File: src/rtl/pipe_muldiv_pkg.sv
// Shared definitions for the iterative multiply/divide unit.
//   op codes    : 3-bit operation encoding presented on the op port
//   state_t     : control FSM encoding (IDLE/RUN/FIX)
//   is_iter_op  : true for the multi-cycle MULT/MULTU/DIV/DIVU class
package pipe_muldiv_pkg;

   localparam logic [2:0] OP_MULT  = 3'b000;
   localparam logic [2:0] OP_MULTU = 3'b001;
   localparam logic [2:0] OP_DIV   = 3'b010;
   localparam logic [2:0] OP_DIVU  = 3'b011;
   localparam logic [2:0] OP_MFHI  = 3'b100;
   localparam logic [2:0] OP_MFLO  = 3'b101;
   localparam logic [2:0] OP_MTHI  = 3'b110;
   localparam logic [2:0] OP_MTLO  = 3'b111;

   typedef enum logic [1:0] {
      ST_IDLE = 2'd0,
      ST_RUN  = 2'd1,
      ST_FIX  = 2'd2
   } state_t;

   function automatic logic is_iter_op(input logic [2:0] op);
      return ~op[2];
   endfunction

endpackage

File: src/rtl/pipe_muldiv_unit_core.sv
// muldiv_iter_core: one-bit-per-step unsigned datapath.
//   clk, rst         : clock, synchronous active-high reset
//   start            : load magnitudes and operation kind
//   step             : perform one shift-add (multiply) or restoring-divide step
//   is_div, a_mag, b_mag : operation kind and unsigned operands, sampled on start
//   res_hi, res_lo   : multiply -> {product high, product low}
//                      divide   -> {remainder, quotient}
module muldiv_iter_core
   import pipe_muldiv_pkg::*;
#(
   parameter int XLEN = 32
) (
   input  logic            clk,
   input  logic            rst,
   input  logic            start,
   input  logic            step,
   input  logic            is_div,
   input  logic [XLEN-1:0] a_mag,
   input  logic [XLEN-1:0] b_mag,
   output logic [XLEN-1:0] res_hi,
   output logic [XLEN-1:0] res_lo
);

   logic [XLEN-1:0] acc_q, acc_d;
   logic [XLEN-1:0] lo_q, lo_d;
   logic [XLEN-1:0] b_q, b_d;
   logic            div_q, div_d;
   logic [XLEN:0]   rem_sh;
   logic [XLEN:0]   sum;

   always_comb begin
      acc_d  = acc_q;
      lo_d   = lo_q;
      b_d    = b_q;
      div_d  = div_q;
      rem_sh = {acc_q, lo_q[XLEN-1]};
      sum    = {1'b0, acc_q} + (lo_q[0] ? {1'b0, b_q} : '0);
      if (start) begin
         acc_d = '0;
         lo_d  = a_mag;
         b_d   = b_mag;
         div_d = is_div;
      end else if (step) begin
         if (div_q) begin
            // Restoring divide: a zero divisor always "fits", giving an
            // all-ones quotient and the dividend as remainder.
            if (rem_sh >= {1'b0, b_q}) begin
               acc_d = rem_sh[XLEN-1:0] - b_q;
               lo_d  = {lo_q[XLEN-2:0], 1'b1};
            end else begin
               acc_d = rem_sh[XLEN-1:0];
               lo_d  = {lo_q[XLEN-2:0], 1'b0};
            end
         end else begin
            // Shift-add multiply: multiplier drains out of lo_q's LSB while
            // product bits shift in from the top.
            acc_d = sum[XLEN:1];
            lo_d  = {sum[0], lo_q[XLEN-1:1]};
         end
      end
   end

   always_ff @(posedge clk) begin
      if (rst) begin
         acc_q <= '0;
         lo_q  <= '0;
         b_q   <= '0;
         div_q <= 1'b0;
      end else begin
         acc_q <= acc_d;
         lo_q  <= lo_d;
         b_q   <= b_d;
         div_q <= div_d;
      end
   end

   assign res_hi = acc_q;
   assign res_lo = lo_q;

endmodule

File: src/rtl/pipe_muldiv_unit.sv
// pipe_muldiv_unit: iterative MULT/DIV unit with architectural HI/LO.
//   clk, rst        : clock, synchronous active-high reset
//   issue, op       : muldiv-class instruction valid in ID/EX and its op code
//   src_a, src_b    : forwarded rs/rt operands
//   flush           : abort in-flight op and drop this cycle's issue
//   stall_req       : freeze the pipeline (issue while busy)
//   busy            : iterative op in flight
//   done, div0      : one-cycle pulses after HI/LO update / divide by zero
//   rd_data         : MFHI/MFLO result
//   hi_out, lo_out  : HI and LO registers
//
// state   | meaning
// IDLE    | accepts MF/MT and starts MULT/DIV
// RUN     | XLEN datapath steps in muldiv_iter_core
// FIX     | sign correction, HI/LO write, done pulse next cycle
module pipe_muldiv_unit
   import pipe_muldiv_pkg::*;
#(
   parameter int XLEN = 32
) (
   input  logic            clk,
   input  logic            rst,
   input  logic            issue,
   input  logic [2:0]      op,
   input  logic [XLEN-1:0] src_a,
   input  logic [XLEN-1:0] src_b,
   input  logic            flush,
   output logic            stall_req,
   output logic            busy,
   output logic            done,
   output logic            div0,
   output logic [XLEN-1:0] rd_data,
   output logic [XLEN-1:0] hi_out,
   output logic [XLEN-1:0] lo_out
);

   localparam int CNT_W = $clog2(XLEN) + 1;

   state_t            state_q, state_d;
   logic [CNT_W-1:0]  cnt_q, cnt_d;
   logic [XLEN-1:0]   hi_q, hi_d, lo_q, lo_d, a_raw_q, a_raw_d;
   logic              done_q, done_d, div0_q, div0_d;
   logic              is_div_q, is_div_d, neg_q_q, neg_q_d, neg_r_q, neg_r_d;
   logic              dz_q, dz_d;
   logic              core_start, core_step, signed_op;
   logic [XLEN-1:0]   a_mag, b_mag, core_hi, core_lo;
   logic [2*XLEN-1:0] prod;

   assign signed_op = ~op[0];
   assign a_mag     = (signed_op && src_a[XLEN-1]) ? (~src_a + 1'b1) : src_a;
   assign b_mag     = (signed_op && src_b[XLEN-1]) ? (~src_b + 1'b1) : src_b;
   assign prod      = {core_hi, core_lo};

   muldiv_iter_core #(.XLEN(XLEN)) u_core (
      .clk    (clk),
      .rst    (rst),
      .start  (core_start),
      .step   (core_step),
      .is_div (op[1]),
      .a_mag  (a_mag),
      .b_mag  (b_mag),
      .res_hi (core_hi),
      .res_lo (core_lo)
   );

   always_comb begin
      state_d    = state_q;
      cnt_d      = cnt_q;
      hi_d       = hi_q;
      lo_d       = lo_q;
      a_raw_d    = a_raw_q;
      is_div_d   = is_div_q;
      neg_q_d    = neg_q_q;
      neg_r_d    = neg_r_q;
      dz_d       = dz_q;
      done_d     = 1'b0;
      div0_d     = 1'b0;
      core_start = 1'b0;
      core_step  = 1'b0;
      case (state_q)
         ST_IDLE: begin
            if (issue && !flush) begin
               if (is_iter_op(op)) begin
                  state_d    = ST_RUN;
                  cnt_d      = '0;
                  core_start = 1'b1;
                  is_div_d   = op[1];
                  neg_q_d    = signed_op & (src_a[XLEN-1] ^ src_b[XLEN-1]);
                  neg_r_d    = signed_op & src_a[XLEN-1];
                  dz_d       = (src_b == '0);
                  a_raw_d    = src_a;
               end else if (op == OP_MTHI) begin
                  hi_d = src_a;
               end else if (op == OP_MTLO) begin
                  lo_d = src_a;
               end
            end
         end
         ST_RUN: begin
            core_step = 1'b1;
            cnt_d     = cnt_q + CNT_W'(1);
            if (cnt_q == CNT_W'(XLEN-1)) state_d = ST_FIX;
         end
         ST_FIX: begin
            state_d = ST_IDLE;
            done_d  = 1'b1;
            if (is_div_q) begin
               div0_d = dz_q;
               if (dz_q) begin
                  // Signed divide by zero reports the raw dividend, not
                  // a sign-corrected magnitude.
                  hi_d = a_raw_q;
                  lo_d = '1;
               end else begin
                  lo_d = neg_q_q ? (~core_lo + 1'b1) : core_lo;
                  hi_d = neg_r_q ? (~core_hi + 1'b1) : core_hi;
               end
            end else begin
               {hi_d, lo_d} = neg_q_q ? (~prod + 1'b1) : prod;
            end
         end
         default: state_d = ST_IDLE;
      endcase
      if (flush && state_q != ST_IDLE) begin
         state_d   = ST_IDLE;
         core_step = 1'b0;
         hi_d      = hi_q;
         lo_d      = lo_q;
         done_d    = 1'b0;
         div0_d    = 1'b0;
      end
   end

   always_ff @(posedge clk) begin
      if (rst) begin
         state_q  <= ST_IDLE;
         cnt_q    <= '0;
         hi_q     <= '0;
         lo_q     <= '0;
         a_raw_q  <= '0;
         is_div_q <= 1'b0;
         neg_q_q  <= 1'b0;
         neg_r_q  <= 1'b0;
         dz_q     <= 1'b0;
         done_q   <= 1'b0;
         div0_q   <= 1'b0;
      end else begin
         state_q  <= state_d;
         cnt_q    <= cnt_d;
         hi_q     <= hi_d;
         lo_q     <= lo_d;
         a_raw_q  <= a_raw_d;
         is_div_q <= is_div_d;
         neg_q_q  <= neg_q_d;
         neg_r_q  <= neg_r_d;
         dz_q     <= dz_d;
         done_q   <= done_d;
         div0_q   <= div0_d;
      end
   end

   assign busy      = (state_q != ST_IDLE);
   assign stall_req = issue & busy;
   assign done      = done_q;
   assign div0      = div0_q;
   assign hi_out    = hi_q;
   assign lo_out    = lo_q;

   // MF* reads only complete in IDLE; a stalled read is re-presented later.
   always_comb begin
      rd_data = '0;
      if (issue && !busy && !flush) begin
         if (op == OP_MFHI)      rd_data = hi_q;
         else if (op == OP_MFLO) rd_data = lo_q;
      end
   end

endmodule
File: config.mk
export PLATFORM = ihp-sg13g2
export DESIGN_NAME = pipe_muldiv_unit
export DESIGN_NICKNAME = d
export VERILOG_FILES = /design/src/rtl/pipe_muldiv_pkg.sv /design/src/rtl/pipe_muldiv_unit_core.sv /design/src/rtl/pipe_muldiv_unit.sv
export SDC_FILE = /design/constraint.sdc
export NUM_CORES = 1
export LEC_CHECK = 0
export BUFFER_PORTS_ARGS = -buffer_cell sg13g2_buf_2
export CAP_MARGIN = 20
export CORE_MARGIN = 24
export CORE_UTILIZATION = 45
export DETAILED_ROUTE_END_ITERATION = 7
export GPL_ROUTABILITY_DRIVEN = 0
export PLACE_DENSITY = 0.74
export SLEW_MARGIN = 20
export SYNTH_ARGS = -nofsm -noshare
export SYNTH_HDL_FRONTEND = slang
export SYNTH_SLANG_ARGS = --single-unit
File: constraint.sdc
create_clock -name clk -period 3.8 [get_ports clk]
set_clock_uncertainty 0.15 [all_clocks]
set_input_delay 1.14 -clock clk [delete_from_list [all_inputs] [get_ports clk]]
set_output_delay 1.14 -clock clk [all_outputs]
set_load 0.01 [all_outputs]
# After elaboration in Yosys (flattened, before gate mapping)
# Cells that the tools add are included.
# classes
reduce_logical	22
n_eq_ne	14
n_addsub	8
magnitude_cmp	1
n_mux	41
bitwise	14
# ops
operator	count
2-to-1 mux 32 bit	24
adder 32 x 1 -> 32 bit, second input constant	4
NOT 32 bit	4
case mux 32 bit (2 select lines)	2
adder 64 x 1 -> 64 bit, second input constant	1
2-to-1 mux 64 bit	1
NOT 64 bit	1
adder 32 x 33 -> 33 bit	1
greater-or-equal comparator 33 x 32 -> 1 bit	1
logical NOT 32 bit	1
subtractor 32 bit	1
!= test 2 bit, second input constant	7
equality test 3 bit, second input constant	4
2-to-1 mux 6 bit	2
case mux 6 bit (2 select lines)	1
AND reduction 3 bit	3
nonzero test 2 bit	4
2-to-1 mux 1 bit	7
adder 6 x 1 -> 6 bit, second input constant	1
equality test 6 x 5 -> 1 bit, second input constant	1
logical AND 1 bit	6
2-to-1 mux 2 bit	3
AND reduction 6 bit	1
NOT 1 bit	5
other kinds (10)	14
# totals
word_cells	115
reg_bits	207
in_bits	71

# Logic depth before layout (Yosys ltp)
# Gate-level depths: netlist of the first run.
# logic_depth
word_depth	6
ltp_mapped	20

# Hierarchy
# Synthesis of the first run repeated with hierarchy kept, for this count alone.
# hier_totals
cells_unflattened	2984
hier_area_um2	36687.5
# by_module_without_submodules
module	area_per_inst_um2	cells_each	instances	seq_area_each_um2
pipe_muldiv_unit	19149.1	1528	1	5388.8
muldiv_iter_core	17538.4	1456	1	4751.9

# Worst setup path after synthesis of the first run
# OpenSTA, ideal clock, no wires.
# synth_path
kind	input to register
start	input src_b[0]
end	register u_core.b_q[31]
path_slack_ns	0.529
arrival_time_ns	3.005
stages	15
t_required_ns	3.534
cell_sequence	buf_4 > or4_1 > buf_2 > or4_1 > nor4_2 > nand4_1 > nor4_2 > nand4_1 > nor4_2 > and2_1 > nand2b_2 > or4_1 > o21ai_1 > a22oi_1 > inv_1
# synth_between
elab_chain_len	3
# synth_lines
element	line_no	rtl
from (decl)	pipe_muldiv_unit.sv:26	input logic [XLEN-1:0] src_b,
NOT 32 bit	pipe_muldiv_unit.sv:51	assign b_mag = (signed_op && src_b[XLEN-1]) ? (~src_b + 1'b1) : src_b;
adder 32 x 1 -> 32 bit	pipe_muldiv_unit.sv:51	
2-to-1 mux 32 bit	pipe_muldiv_unit.sv:51	
to (signal assigned)	pipe_muldiv_unit_core.sv:67	b_q <= '0;
to (signal assigned)	pipe_muldiv_unit_core.sv:72	b_q <= b_d;
to (decl)	pipe_muldiv_unit_core.sv:26	logic [XLEN-1:0] b_q, b_d;
# No other way between the ends.
# A chain may end at the register's enable or synchronous reset.

# Worst setup path in the final report of the first run
# layout_path
start	input op[0]
end	output rd_data[8]
# layout_between
elab_chain_len	4
word_cells_on_any_way	5
classes_between	eq/ne (2); mux (3)
# layout_lines
element	line_no	rtl
from (decl)	pipe_muldiv_unit.sv:24	input logic [2:0] op,
equality test 3 bit	pipe_muldiv_unit.sv:174	else if (op == OP_MFLO) rd_data = lo_q;
2-to-1 mux 32 bit	pipe_muldiv_unit.sv:174	
2-to-1 mux 32 bit (*)	pipe_muldiv_unit.sv:173	if (op == OP_MFHI) rd_data = hi_q;
2-to-1 mux 32 bit (*)	pipe_muldiv_unit.sv:172	if (issue && !busy && !flush) begin
to (decl)	pipe_muldiv_unit.sv:32	output logic [XLEN-1:0] rd_data,
# Mark *: on every way between the ends. The rest lies on a longest branch, timed or not.

==> run summary, run 1 <==
The multi-input logic area is 0.02044 mm2. The cell type with the highest aggregate area in the netlist is sg13g2_dfrbpq_1. In this run the critical register-to-register path is launched from u_core.res_lo[0]. The count of TritonRoute iterations in the first routing pass came out at 5. The overall fraction of global-route tracks in use is between 10 and 15%. The leakage power is 2.464 uW. Global routing consumed, on the Metal2 layer, roughly a quarter of the routing resources. The power per standard cell area came out at 151.9 mW/mm2. The total congestion overflow after global routing is 0.

The floorplan step defined a die boundary enclosing 0.1044 mm2. The core area came out at 0.07485 mm2. The number of different library cells in the post-synthesis netlist is 36. The cell count after synthesis is between 2000 and 3000.

The chip height came out at 323.2 um. Once the floorplan was initialized, standard cells occupied 45.52% of the core. The count of nets after finishing came out at 3174. The first global-routing pass estimated 137100 um of wire.

The run finished with clean final reports. In this run the cell area of the synthesized design comes to 0.03407 mm2. The floorplan has between 70 and 80 rows.

By startpoint and endpoint, the worst setup path is classified as in -> out. The number of hold buffers added after CTS came out at 0. The accumulated negative setup slack is 0 ns. The first-iteration detailed-routing DRC count came out at 1560.

Of the cells placed in the final design, the portion with a size suffix greater than 1 is 7.957%. The clock transition time at the flip-flop clock pins of the worst setup and hold paths came out at 0.03 ns. The internal power component came out at about 4500 uW. The most used routing layer in global routing is Metal2.

The largest individual stage delay along the critical path comes from the cell sg13g2_buf_4. The average instance area after synthesis came out at about 12 um2. The post-detailed-route DRC marker count is 0. Walking the worst path, the cells encountered are buf_2, nor3_1, buf_4, buf_1, buf_1, a22oi_1, nor2_1, buf_2. The endpoint required time on the critical path is 2.51 ns.

The final period demand of the worst path came out at approximately 3.5 ns. The net switching power figure came out at between 1000 and 1500 uW. For this block, the routed nets add up to about 89000 um of wire. The area occupied by registers is 0.01009 mm2. The Metal3 track demand over resource in global routing is between 10% and 20%. The number of resized instances in the post-cts repair step is 0.

The maximum VDD drop is about 6800 uV. In this run the worst hold path is classified as reg -> reg. The final count of pins violating max slew came to 0.

The post-detailed-placement half-perimeter wirelength is 72810 um. The critical path starts at op[0]. In the layout the commonest cells are 362 x sg13g2_nor2_1, 305 x sg13g2_a21oi_1, 292 x sg13g2_nand2_1.

The net switching fraction of the power is 21.92%. The highest fanout seen on the critical path came out at 7. Sequential cells were found to cover 29.62% of the synthesized design area.

The library cell used most frequently in the layout, excluding fill and tap cells, is sg13g2_nor2_1. The number of failing hold endpoints at the final stage was 0. The number of setup buffers added after CTS came out at 0. The hold path startpoint is a_raw_q[7]. The most used flip-flop cell after synthesis is sg13g2_dfrbpq_1. The count of filler cells inserted in the layout is ~4500. The area share of the largest cell type after synthesis is 29.62%. Of the total power, the clock network draws 32.4%.

The number of setup violations in the final report is 0. The number of antenna violations at the first check in global routing is 0. The worst-case headroom to the max-slew limit came out at 74.96%. The CTS tree is built. The combinational share of power came out at 14.0%. Clock tree synthesis inserted a total of 31 buffers.

After layout, the worst path uses 91.58% of the clock period. Setup repair after global routing left no endpoint under its margin. In this run the remaining antenna-violating nets after routing total 0.

The transition at the pin with the smallest max-transition slack came out at 0.6279 ns. The worst setup path is captured at an output pin. For this run, the number of Yosys warnings is 1. Entering global routing, the biggest net connects 9 pins. The CTS root buffer is sg13g2_buf_8. The number of well taps is 0. Buffers placed on the I/O ports in this run total 170. The final-layout worst hold slack came out at 0.1511 ns.

The synthesis-to-layout area growth is 10.61%. The die extent in x came out at around 320 um. The share of power burned in registers came out at 53.5%. The clock latency on the worst-skew pair came out at between 0.3 and 0.4 ns. Ranked by total cell area, the synthesized netlist is headed by sg13g2_dfrbpq_1 30%, sg13g2_a21oi_1 8.1%, sg13g2_nor2_1 7.7%. The clock tree synthesis step divided the H-tree into 2 levels.

Clock tree synthesis found a total of 206 sinks. The final routed wire length divided by cell count came out at roughly 29 um. The max-fanout violation count came out at 0. The global-route track usage on Metal4 came out at less than 1%. The number of global-route vias before repair is 19980. The number of primary I/O pins is 171.

The critical path arrival is around 2.2 ns. The number of buffers on the longest clock path is 3. The longest individual stage delay on the worst path came out at ~0.18 ns. STA classifies the critical path startpoint as an input port. The reported max-cap violation count came out at 0. Derived from the worst setup path, the maximum achievable clock frequency is 0.2874 GHz. In this run, synthesis produced a sequential element count of 206. The via total after detailed routing came out at approximately 20000. The number of antenna diodes in the final layout is 0. The via count normalized by instance count came out at 6.604.
## state kept, by name, indices dropped and copies added (netlist names)
name           cells
a_raw_q           32
cnt_q              6
div0               1
done               1
dz_q               1
hi_out            32
is_div_q           1
lo_out            32
neg_q_q            1
neg_r_q            1
state_q            2
u_core.b_q        32
u_core.res_hi     32
u_core.res_lo     32
## per-layer routing
layer / up-vias / wire (um)
Metal1: 10000 / -
Metal5: - / 423
Metal3: 1070 / 40740
Metal4: 31 / 5916
Metal2: 9394 / 41910
## Yosys cell counts (26+ instances only)
cell             count
sg13g2_a21o_1       26
sg13g2_o21ai_1     266
sg13g2_nand3_1      56
sg13g2_nor4_1       34
sg13g2_xor2_1       63
sg13g2_nand2b_1     62
sg13g2_buf_2        53
sg13g2_inv_1        94
sg13g2_nor2b_1      35
sg13g2_nand4_1      39
sg13g2_nor2_1      362
sg13g2_nand2_1     292
sg13g2_buf_1       295
sg13g2_a21oi_1     305
sg13g2_and2_1       44
sg13g2_a221oi_1     77
sg13g2_xnor2_1     156
sg13g2_nor3_1      101
sg13g2_a22oi_1      82
sg13g2_dfrbpq_1    206
## kinds of logic after synthesis
family          synth area share, %
xor+xnor                      9.330
other cells                 0.02130
compound gates                22.06
buf+inv                       10.37
flops                         29.62
mux                           1.118
simple gates                  27.47
## cell type report
cell class              count  share of cell area [%]
clock inverters             1                 0.01926
multi-input cells        2106                   54.23
clock buffers              33                   3.683
tie cells                 206                   3.967
flip-flops and latches    206                   26.78
repair buffers            455                   9.907
inverters                  97                   1.415
## stage by stage
step / instances / total power [uW] / area (um2) / utilization, % / setup slack [ns]
after floorplan: 2986 / 3685 / 35560 / - / 0.5286
after global placement: 3069 / 3848 / 36290 / 48.48 / 0.09756
after detailed placement: 3070 / 3871 / 36300 / 48.49 / 0.03289
after CTS: 3104 / 5712 / 37690 / 50.35 / 0.3653
after global routing: 3104 / 5897 / 37690 / 50.35 / 0.1226
final: 3104 / 5726 / 37690 / 50.35 / 0.3200
## power groups by stage
stage               logic [uW]  clock network [uW]  registers, uW
floorplan                  632                   0           3050
global placement           760                   0           3090
detailed placement         781                   0           3090
CTS                        785                1860           3060
global route               885                1940           3070
finish                     803                1860           3070
## worst max-delay path: cells and delay by family
family / cells / cell delay, ns
buf+inv: 5 / 0.71
compound gates: 1 / 0.08
simple gates: 2 / 0.25
## worst paths after layout
check,endpoint,slack [ns],cells after the start
hold reg to reg,a_raw_q[7],0.15,2
setup reg to reg,u_core.res_hi[30],0.37,16
setup / recovery,rd_data[8],0.32,8
hold / removal,a_raw_q[7],0.15,2
Power figures use the tool's default switching activity.
==> run 2: changes to the inputs <==
Clock period 3.8 ns to 4.3 ns, I/O delays scaled along.
==> run 2 against run 1 <==
Setup slack gained 0.18 ns. Total power shrank 12%. Sequential cell count is the same. Hold slack lost 0.0045 ns. Final cell count shrank 0.16%. Register-to-register slack gained 0.28 ns. Clock power shrank 12%. First-iteration DRC count grew 4.5%. Sequential share of layout area grew 0.087 points. Non-clock buffer count shrank 5. Global-route usage shrank 0.081 points. Die area is the same. Critical path type unchanged. Largest cell class unchanged. Largest power group unchanged.
==> run summary, run 2 (same netlist as run 1, synthesis figures left out) <==
The number of buffer and inverter instances along the worst setup path came out at 6. The share of power burned in registers is 53.7%. The total congestion overflow after global routing is 0. The reported max-cap violation count is 0. The number of global-route vias before repair is 19580.

The maximum VDD drop is 2821 uV. The leakage power came out at 2.473 uW. Leaving out fill and tap cells, the most frequent cell in the layout is sg13g2_nor2_1. The combinational share of power is 14.0%. The slowest stage of the critical path is the sg13g2_buf_1 cell. The die covers 0.1044 mm2. The power per standard cell area is 134.3 mW/mm2. The initial utilization of the core area, before any placement, comes to 45.52%. The final count of pins violating max slew was 0. The flow ran to the end, and the final reports show no timing, DRC or antenna violations.

The worst setup path is of the in -> out kind. The initialized floorplan defines 72 standard-cell rows. The instance area at placement came out at ~0.036 mm2. The final routed wire length divided by cell count came out at 28.84 um.

The signal on the critical path passes through buf_2, inv_1, nor3_1, buf_8, buf_1, buf_1, a22oi_1, nor2_1, buf_2. The highest layer touched by signal routing is Metal5. The via total after detailed routing came out at 20590. The fraction of layout cells with a size suffix above 1 came out at approximately 7.6%. The detailed-routing wirelength on Metal2 is 41810 um. The die extent in x came out at 323.2 um. The chip height is 323.2 um. The kind of cell with the highest combined delay along the critical path is buffers and inverters. The via count normalized by instance count is 6.644. The transition at the pin with the smallest max-transition slack came out at between 0.6 and 0.7 ns. Relative to the synthesized area, the layout overhead comes to 10.26%. The finished cells cover 0.03757 mm2. For this block, the initial DRC count from the detailed router was 1630. Across all setup checks in the final design, the least slack found is 0.5014 ns. The number of buffers on the longest clock path is 3. The wire length on Metal4 came out at approximately 6500 um.

The CTS tree is built. After legalization and detailed placement, the total HPWL measured 72490 um. During placement, the flow inserted port buffers numbering 170. The portion of the clock cycle consumed by the worst path in the final layout came out at 88.34%. The overall fraction of global-route tracks in use came out at 10.87%. The min-delay analysis places its worst path in the category reg -> reg. The internal power component is 3943 uW.

The detailed-routed wire length on Metal3 came out at 40540 um. The clock drives 206 sinks. The endpoint required time on the critical path is 2.86 ns. The max-fanout violation count came out at 0. The sort of element at the end of the critical path is an output pin. The count of TritonRoute iterations in the first routing pass is 5. Net switching is 21.79% of the power. 0 antenna diodes ended up in the layout. The worst-case headroom to the max-slew limit came out at between 70% and 80%.

The CTS buffer count is 31. The longest individual stage delay on the worst path is 0.17 ns. The setup check on the worst reg-to-reg path leaves a slack of between 0.6 and 0.7 ns.

The number of antenna violations at the first check in global routing was 0. After routing, the total negative slack on setup checks comes to 0 ns. The highest fanout seen on the critical path is 8. The count of nets after finishing came out at 3169. The first-pass GRT wire length is 135800 um. For this design the top-level I/O count stands at 171. The critical path startpoint category is an input port. The clock latency on the worst-skew pair came out at 0.32 ns. After floorplanning, the core was sized to cover 0.07485 mm2.

Setup repair after global routing left no endpoint under its margin. In the layout the commonest cells are 362 x sg13g2_nor2_1, 305 x sg13g2_a21oi_1, 292 x sg13g2_nand2_1. The cell sitting at the root of the clock tree is a sg13g2_buf_8. The number of hold buffers added after CTS came out at 0. After detailed routing, the number of remaining DRC violations is 0. The setup slack at placement is between 0.2 and 0.3 ns. The clock period could shrink to 3.799 ns. The number of failing hold endpoints at the final stage came out at 0. At the end of the flow the core is filled with cells to 50.19%. The maximum frequency from static timing analysis is between 0.2 and 0.3 GHz. The flow inserted 0 tap cells. The share of total power dissipated in the clock network is approximately a third. The critical path arrival came out at 2.36 ns.

Entering global routing, the biggest net connects 9 pins. The H-tree depth reported by CTS came out at 2. The number of nets with antenna violations after routing is 0. The count of filler cells inserted in the layout is 4529.

The number of setup buffers added after CTS came out at 0. After clock tree synthesis, the repair step resized 0 gates. Setup violations remaining at the end of the flow were counted as 0. The clock transition time at the flip-flop clock pins of the worst setup and hold paths came out at around 0.030 ns. For this design the total switching power over the nets is roughly 1100 uW. The wire length after detailed routing came out at 89360 um.
## run 2: final timing paths
kind | cells after the start | to | startpoint
worst min-delay path | 2 | a_raw_q[25] | a_raw_q[25]
worst max register to register | 18 | u_core.res_hi[30] | u_core.res_lo[0]
worst max-delay path | 9 | rd_data[7] | op[0]
worst min register to register | 2 | a_raw_q[25] | a_raw_q[25]
## run 2: layout make-up
class,instances,area [um2],area share (%)
clock buffers,33,1388,3.695
clock inverters,1,7.258,0.01932
inverters,97,533.4,1.420
multi-input cells,2106,20440,54.41
flip-flops and latches,206,10090,26.86
tie cells,206,1495,3.980
repair buffers,450,3612,9.616
## run 2: per-layer routing
layer / track usage [%] / vias to the layer above
Metal2: 25.73 / 9525
Metal1: - / 9977
Metal4: 0.7749 / 55
Metal3: 17.70 / 1034
Metal5: 0.1086 / -
## run 2: power by group through the flow
stage	Sequential (uW)	Combinational [uW]	Clock (uW)
global placement	2730	666	0
CTS	2710	689	1630
detailed placement	2730	685	0
global route	2710	775	1710
floorplan	2700	558	0
finish	2710	706	1630
## run 2: metrics by stage
stage / power, uW / cells / hold slack [ns]
6_report: 5045 / 3099 / 0.1466
5_1_grt: 5194 / 3099 / 0.1618
4_1_cts: 5031 / 3099 / 0.1518
3_5_place_dp: 3416 / 3065 / 0.1436
3_3_place_gp: 3395 / 3065 / 0.1402
2_1_floorplan: 3256 / 2986 / 0.1255
## run 2: worst register-to-register path, stage delays in order, from the launching register on
cell             delay (ns)
sg13g2_dfrbpq_1        0.25
sg13g2_buf_1           0.16
sg13g2_buf_1           0.16
sg13g2_buf_1           0.19
sg13g2_buf_1           0.19
sg13g2_buf_1           0.19
sg13g2_nand2_1         0.13
sg13g2_xnor2_1         0.16
sg13g2_nor4_2          0.21
sg13g2_nand4_1         0.15
sg13g2_a21oi_1         0.19
sg13g2_nor3_1          0.09
sg13g2_a21oi_1         0.24
sg13g2_a221oi_1        0.27
sg13g2_o21ai_1         0.25
sg13g2_o21ai_1         0.11
sg13g2_nand4_1         0.11
sg13g2_xnor2_1         0.09
sg13g2_a221oi_1        0.18
==> run 3: changes to the inputs <==
==> constraint.sdc (replaced) <==
create_clock -name clk -period 4.3 [get_ports clk]
set_clock_uncertainty 0.15 [all_clocks]
set_input_delay 0.215 -clock clk [delete_from_list [all_inputs] [get_ports clk]]
set_output_delay 0.215 -clock clk [all_outputs]
set_load 0.01 [all_outputs]
==> run 3 against run 2 <==
Highest routed layer unchanged. Setup slack better by 0.32 ns. Sequential power hardly changed. Clock power barely moved. Register-to-register slack better by 0.17 ns. Critical path depth rose by 8. Global-route usage up 0.11 points. Non-clock buffer count rose by 41. Final cell count up 1.3%. Sequential share of layout area fell by 0.53 points. Routed wire length grew 0.40%. Core utilization rose by 1.0 points. Die area did not move.
==> run summary, run 3 (same netlist as run 1, synthesis figures left out) <==
The most critical setup path has its startpoint at u_core.res_lo[0]. The power per standard cell area came out at approximately 130 mW/mm2. The post-detailed-route DRC marker count came out at 0. The routed design could run at a clock period as short as 3.479 ns. The maximum VDD drop is 10170 uV. The path class of the tightest hold or removal check is in -> reg. The overall die area is 0.1044 mm2. The CTS buffer count is 31. The die extent in x is 323.2 um. The clock latency on the worst-skew pair came out at 0.32 ns. The flow ran to the end, and the final reports show no timing, DRC or antenna violations. The core area is roughly 0.075 mm2. Detailed placement ended at an HPWL of 72510 um. The via total after detailed routing came out at 20490. The highest fanout seen on the critical path came out at 8. Summed over all cells, the static leakage comes to 2.434 uW.

The critical path startpoint category is a flip-flop. The startpoint identified for the worst register-to-register timing path is u_core.res_lo[0]. The fraction of layout cells with a size suffix above 1 came out at 7.197%. The final count of pins violating max slew is 0. The worst-case headroom to the max-slew limit is 64.72%. The maximum frequency from static timing analysis is 0.2875 GHz. The die is 323.2 um tall. The final core utilization is roughly half. The worst register-to-register path has a depth of 17. The total clock sinks is 206. The worst hold path begins at src_b[15].

In this run the deepest clock path goes through 3 buffers. The endpoint identified for the worst register-to-register timing path is u_core.res_hi[30]. Clock-pin slew was measured on the worst setup and hold paths at ~0.030 ns. Leaving out fill and tap cells, the most frequent cells in the layout are 362 x sg13g2_nor2_1, 305 x sg13g2_a21oi_1, 292 x sg13g2_nand2_1. The count of nets after finishing came out at 3210.

The max-fanout violation count is 0. The overall fraction of global-route tracks in use came out at 10.98%. The number of failing hold endpoints at the final stage came out at 0. The capture point of the worst path is u_core.res_hi[30].

The detailed-routing wirelength on Metal2 is between 40000 and 50000 um. The number of well taps is 0. The via count normalized by instance count came out at 6.524. The first-pass GRT wire length is 137500 um. TritonCTS built the clock tree.

The number of setup violations in the final report is 0. The effective utilization at floorplan is a little under half. Setup repair after global routing left no endpoint under its margin.

The number of antenna violations at the first check in global routing came out at 0. After detailed placement, the design holds a cell count of ~3100. The H-tree was split into 2 levels. The worst setup path category is reg -> reg. The floorplan row count came out at a little over 70. The first-iteration detailed-routing DRC count is ~1600.

The register-to-register path setup slack is 0.82 ns. The reported max-cap violation count came out at 0. The total congestion overflow after global routing came out at 0. For this design the top-level I/O count stands at 171. The wire length on Metal4 came out at around 6700 um. At the worst endpoint, the required time is about 4.3 ns. The number of setup buffers added after CTS came out at 0.

Summed over all failing endpoints, the final setup total negative slack is 0 ns. The largest net degree at the start of global routing is 9. The final instance count without filler cells is 3140. The number of global-route vias before repair is 19750. At the pin with the least slew margin, the transition time is between 0.8 and 0.9 ns. The detailed-routed wire length on Metal3 came out at 40710 um.

Overall power consumption after layout is estimated at 5075 uW. The number of diodes came out at 0. The detail route stage leaves a number of antenna-violating nets equal to 0. The sort of element at the end of the critical path is a flip-flop. The final routed wire length divided by cell count came out at 28.57 um.

Dividing the final minimum period by the clock period gives 80.90%. The count of buffers added on input and output ports is 170. The wire length after detailed routing is 89720 um. The CTS root buffer is sg13g2_buf_8. The count of TritonRoute iterations in the first routing pass is 5. The library cell used most frequently in the layout, excluding fill and tap cells, is sg13g2_nor2_1. The critical path arrival came out at 3.51 ns. The synthesis-to-layout area growth is 12.45%. The number of gates resized after CTS was 0.
## run 3: cell type report
type	instances	area, um2
Multi-Input combinational cell	2106	20440
Inverter	97	533.4
Clock inverter	1	7.258
Tie cell	206	1495
Clock buffer	33	1388
Fill cell	4507	36540
Timing Repair Buffer	491	4362
Sequential cell	206	10090
## run 3: worst min path at each step
stage / end / slack (ns) / cells after the start
after CTS: a_raw_q[31] / 0.002 / 3
after floorplan: a_raw_q[25] / 0.13 / 2
after global routing: u_core.b_q[3] / 0.003 / 4
after detailed placement: a_raw_q[30] / 0.14 / 2
final: u_core.b_q[15] / 0.03 / 4
after global placement: a_raw_q[5] / 0.14 / 2
## run 3: stage by stage
step / area, um2 / setup slack (ns) / hold WS, ns
after floorplan: 35560 / 1.809 / 0.1255
after global placement: 36040 / 1.060 / 0.1385
after detailed placement: 36040 / 0.9319 / 0.1412
after CTS: 38300 / 0.9159 / 0.001900
after global routing: 38320 / 0.5252 / 0.002958
final: 38320 / 0.8214 / 0.03018
## run 3: where the power goes
group          total, uW  internal, uW  switching, uW
registers           2710          2660           45.8
clock network       1640          1030            607
logic                729           276            453
total               5080          3970           1110
## run 3: what timing repair did
item,4_1_cts,5_1_grt
hold endpoints to repair,69,1
hold buffers,53,1
setup endpoints to repair,0,0
## run 3: worst max-delay path, cell delays in order, from the launching register on
cell and delay [ns]:
sg13g2_dfrbpq_1 0.24, sg13g2_buf_1 0.18, sg13g2_buf_1 0.15, sg13g2_buf_1 0.17, sg13g2_buf_1 0.20, sg13g2_buf_1 0.19, sg13g2_a21oi_1 0.13, sg13g2_nor4_2 0.25
sg13g2_nand4_1 0.18, sg13g2_a21oi_1 0.20, sg13g2_nor4_1 0.10, sg13g2_nor4_1 0.30, sg13g2_a221oi_1 0.24, sg13g2_o21ai_1 0.25, sg13g2_o21ai_1 0.10, sg13g2_nand4_1 0.08
sg13g2_xnor2_1 0.08, sg13g2_a221oi_1 0.15
## run 3: layer usage
layer	track usage, %	share of wire [%]	up-vias
Metal3	17.84	45	942
Metal4	0.6852	7.5	16
Metal5	0.02304	0.20	-
Metal2	26.24	47	9470
Metal1	-	-	10060
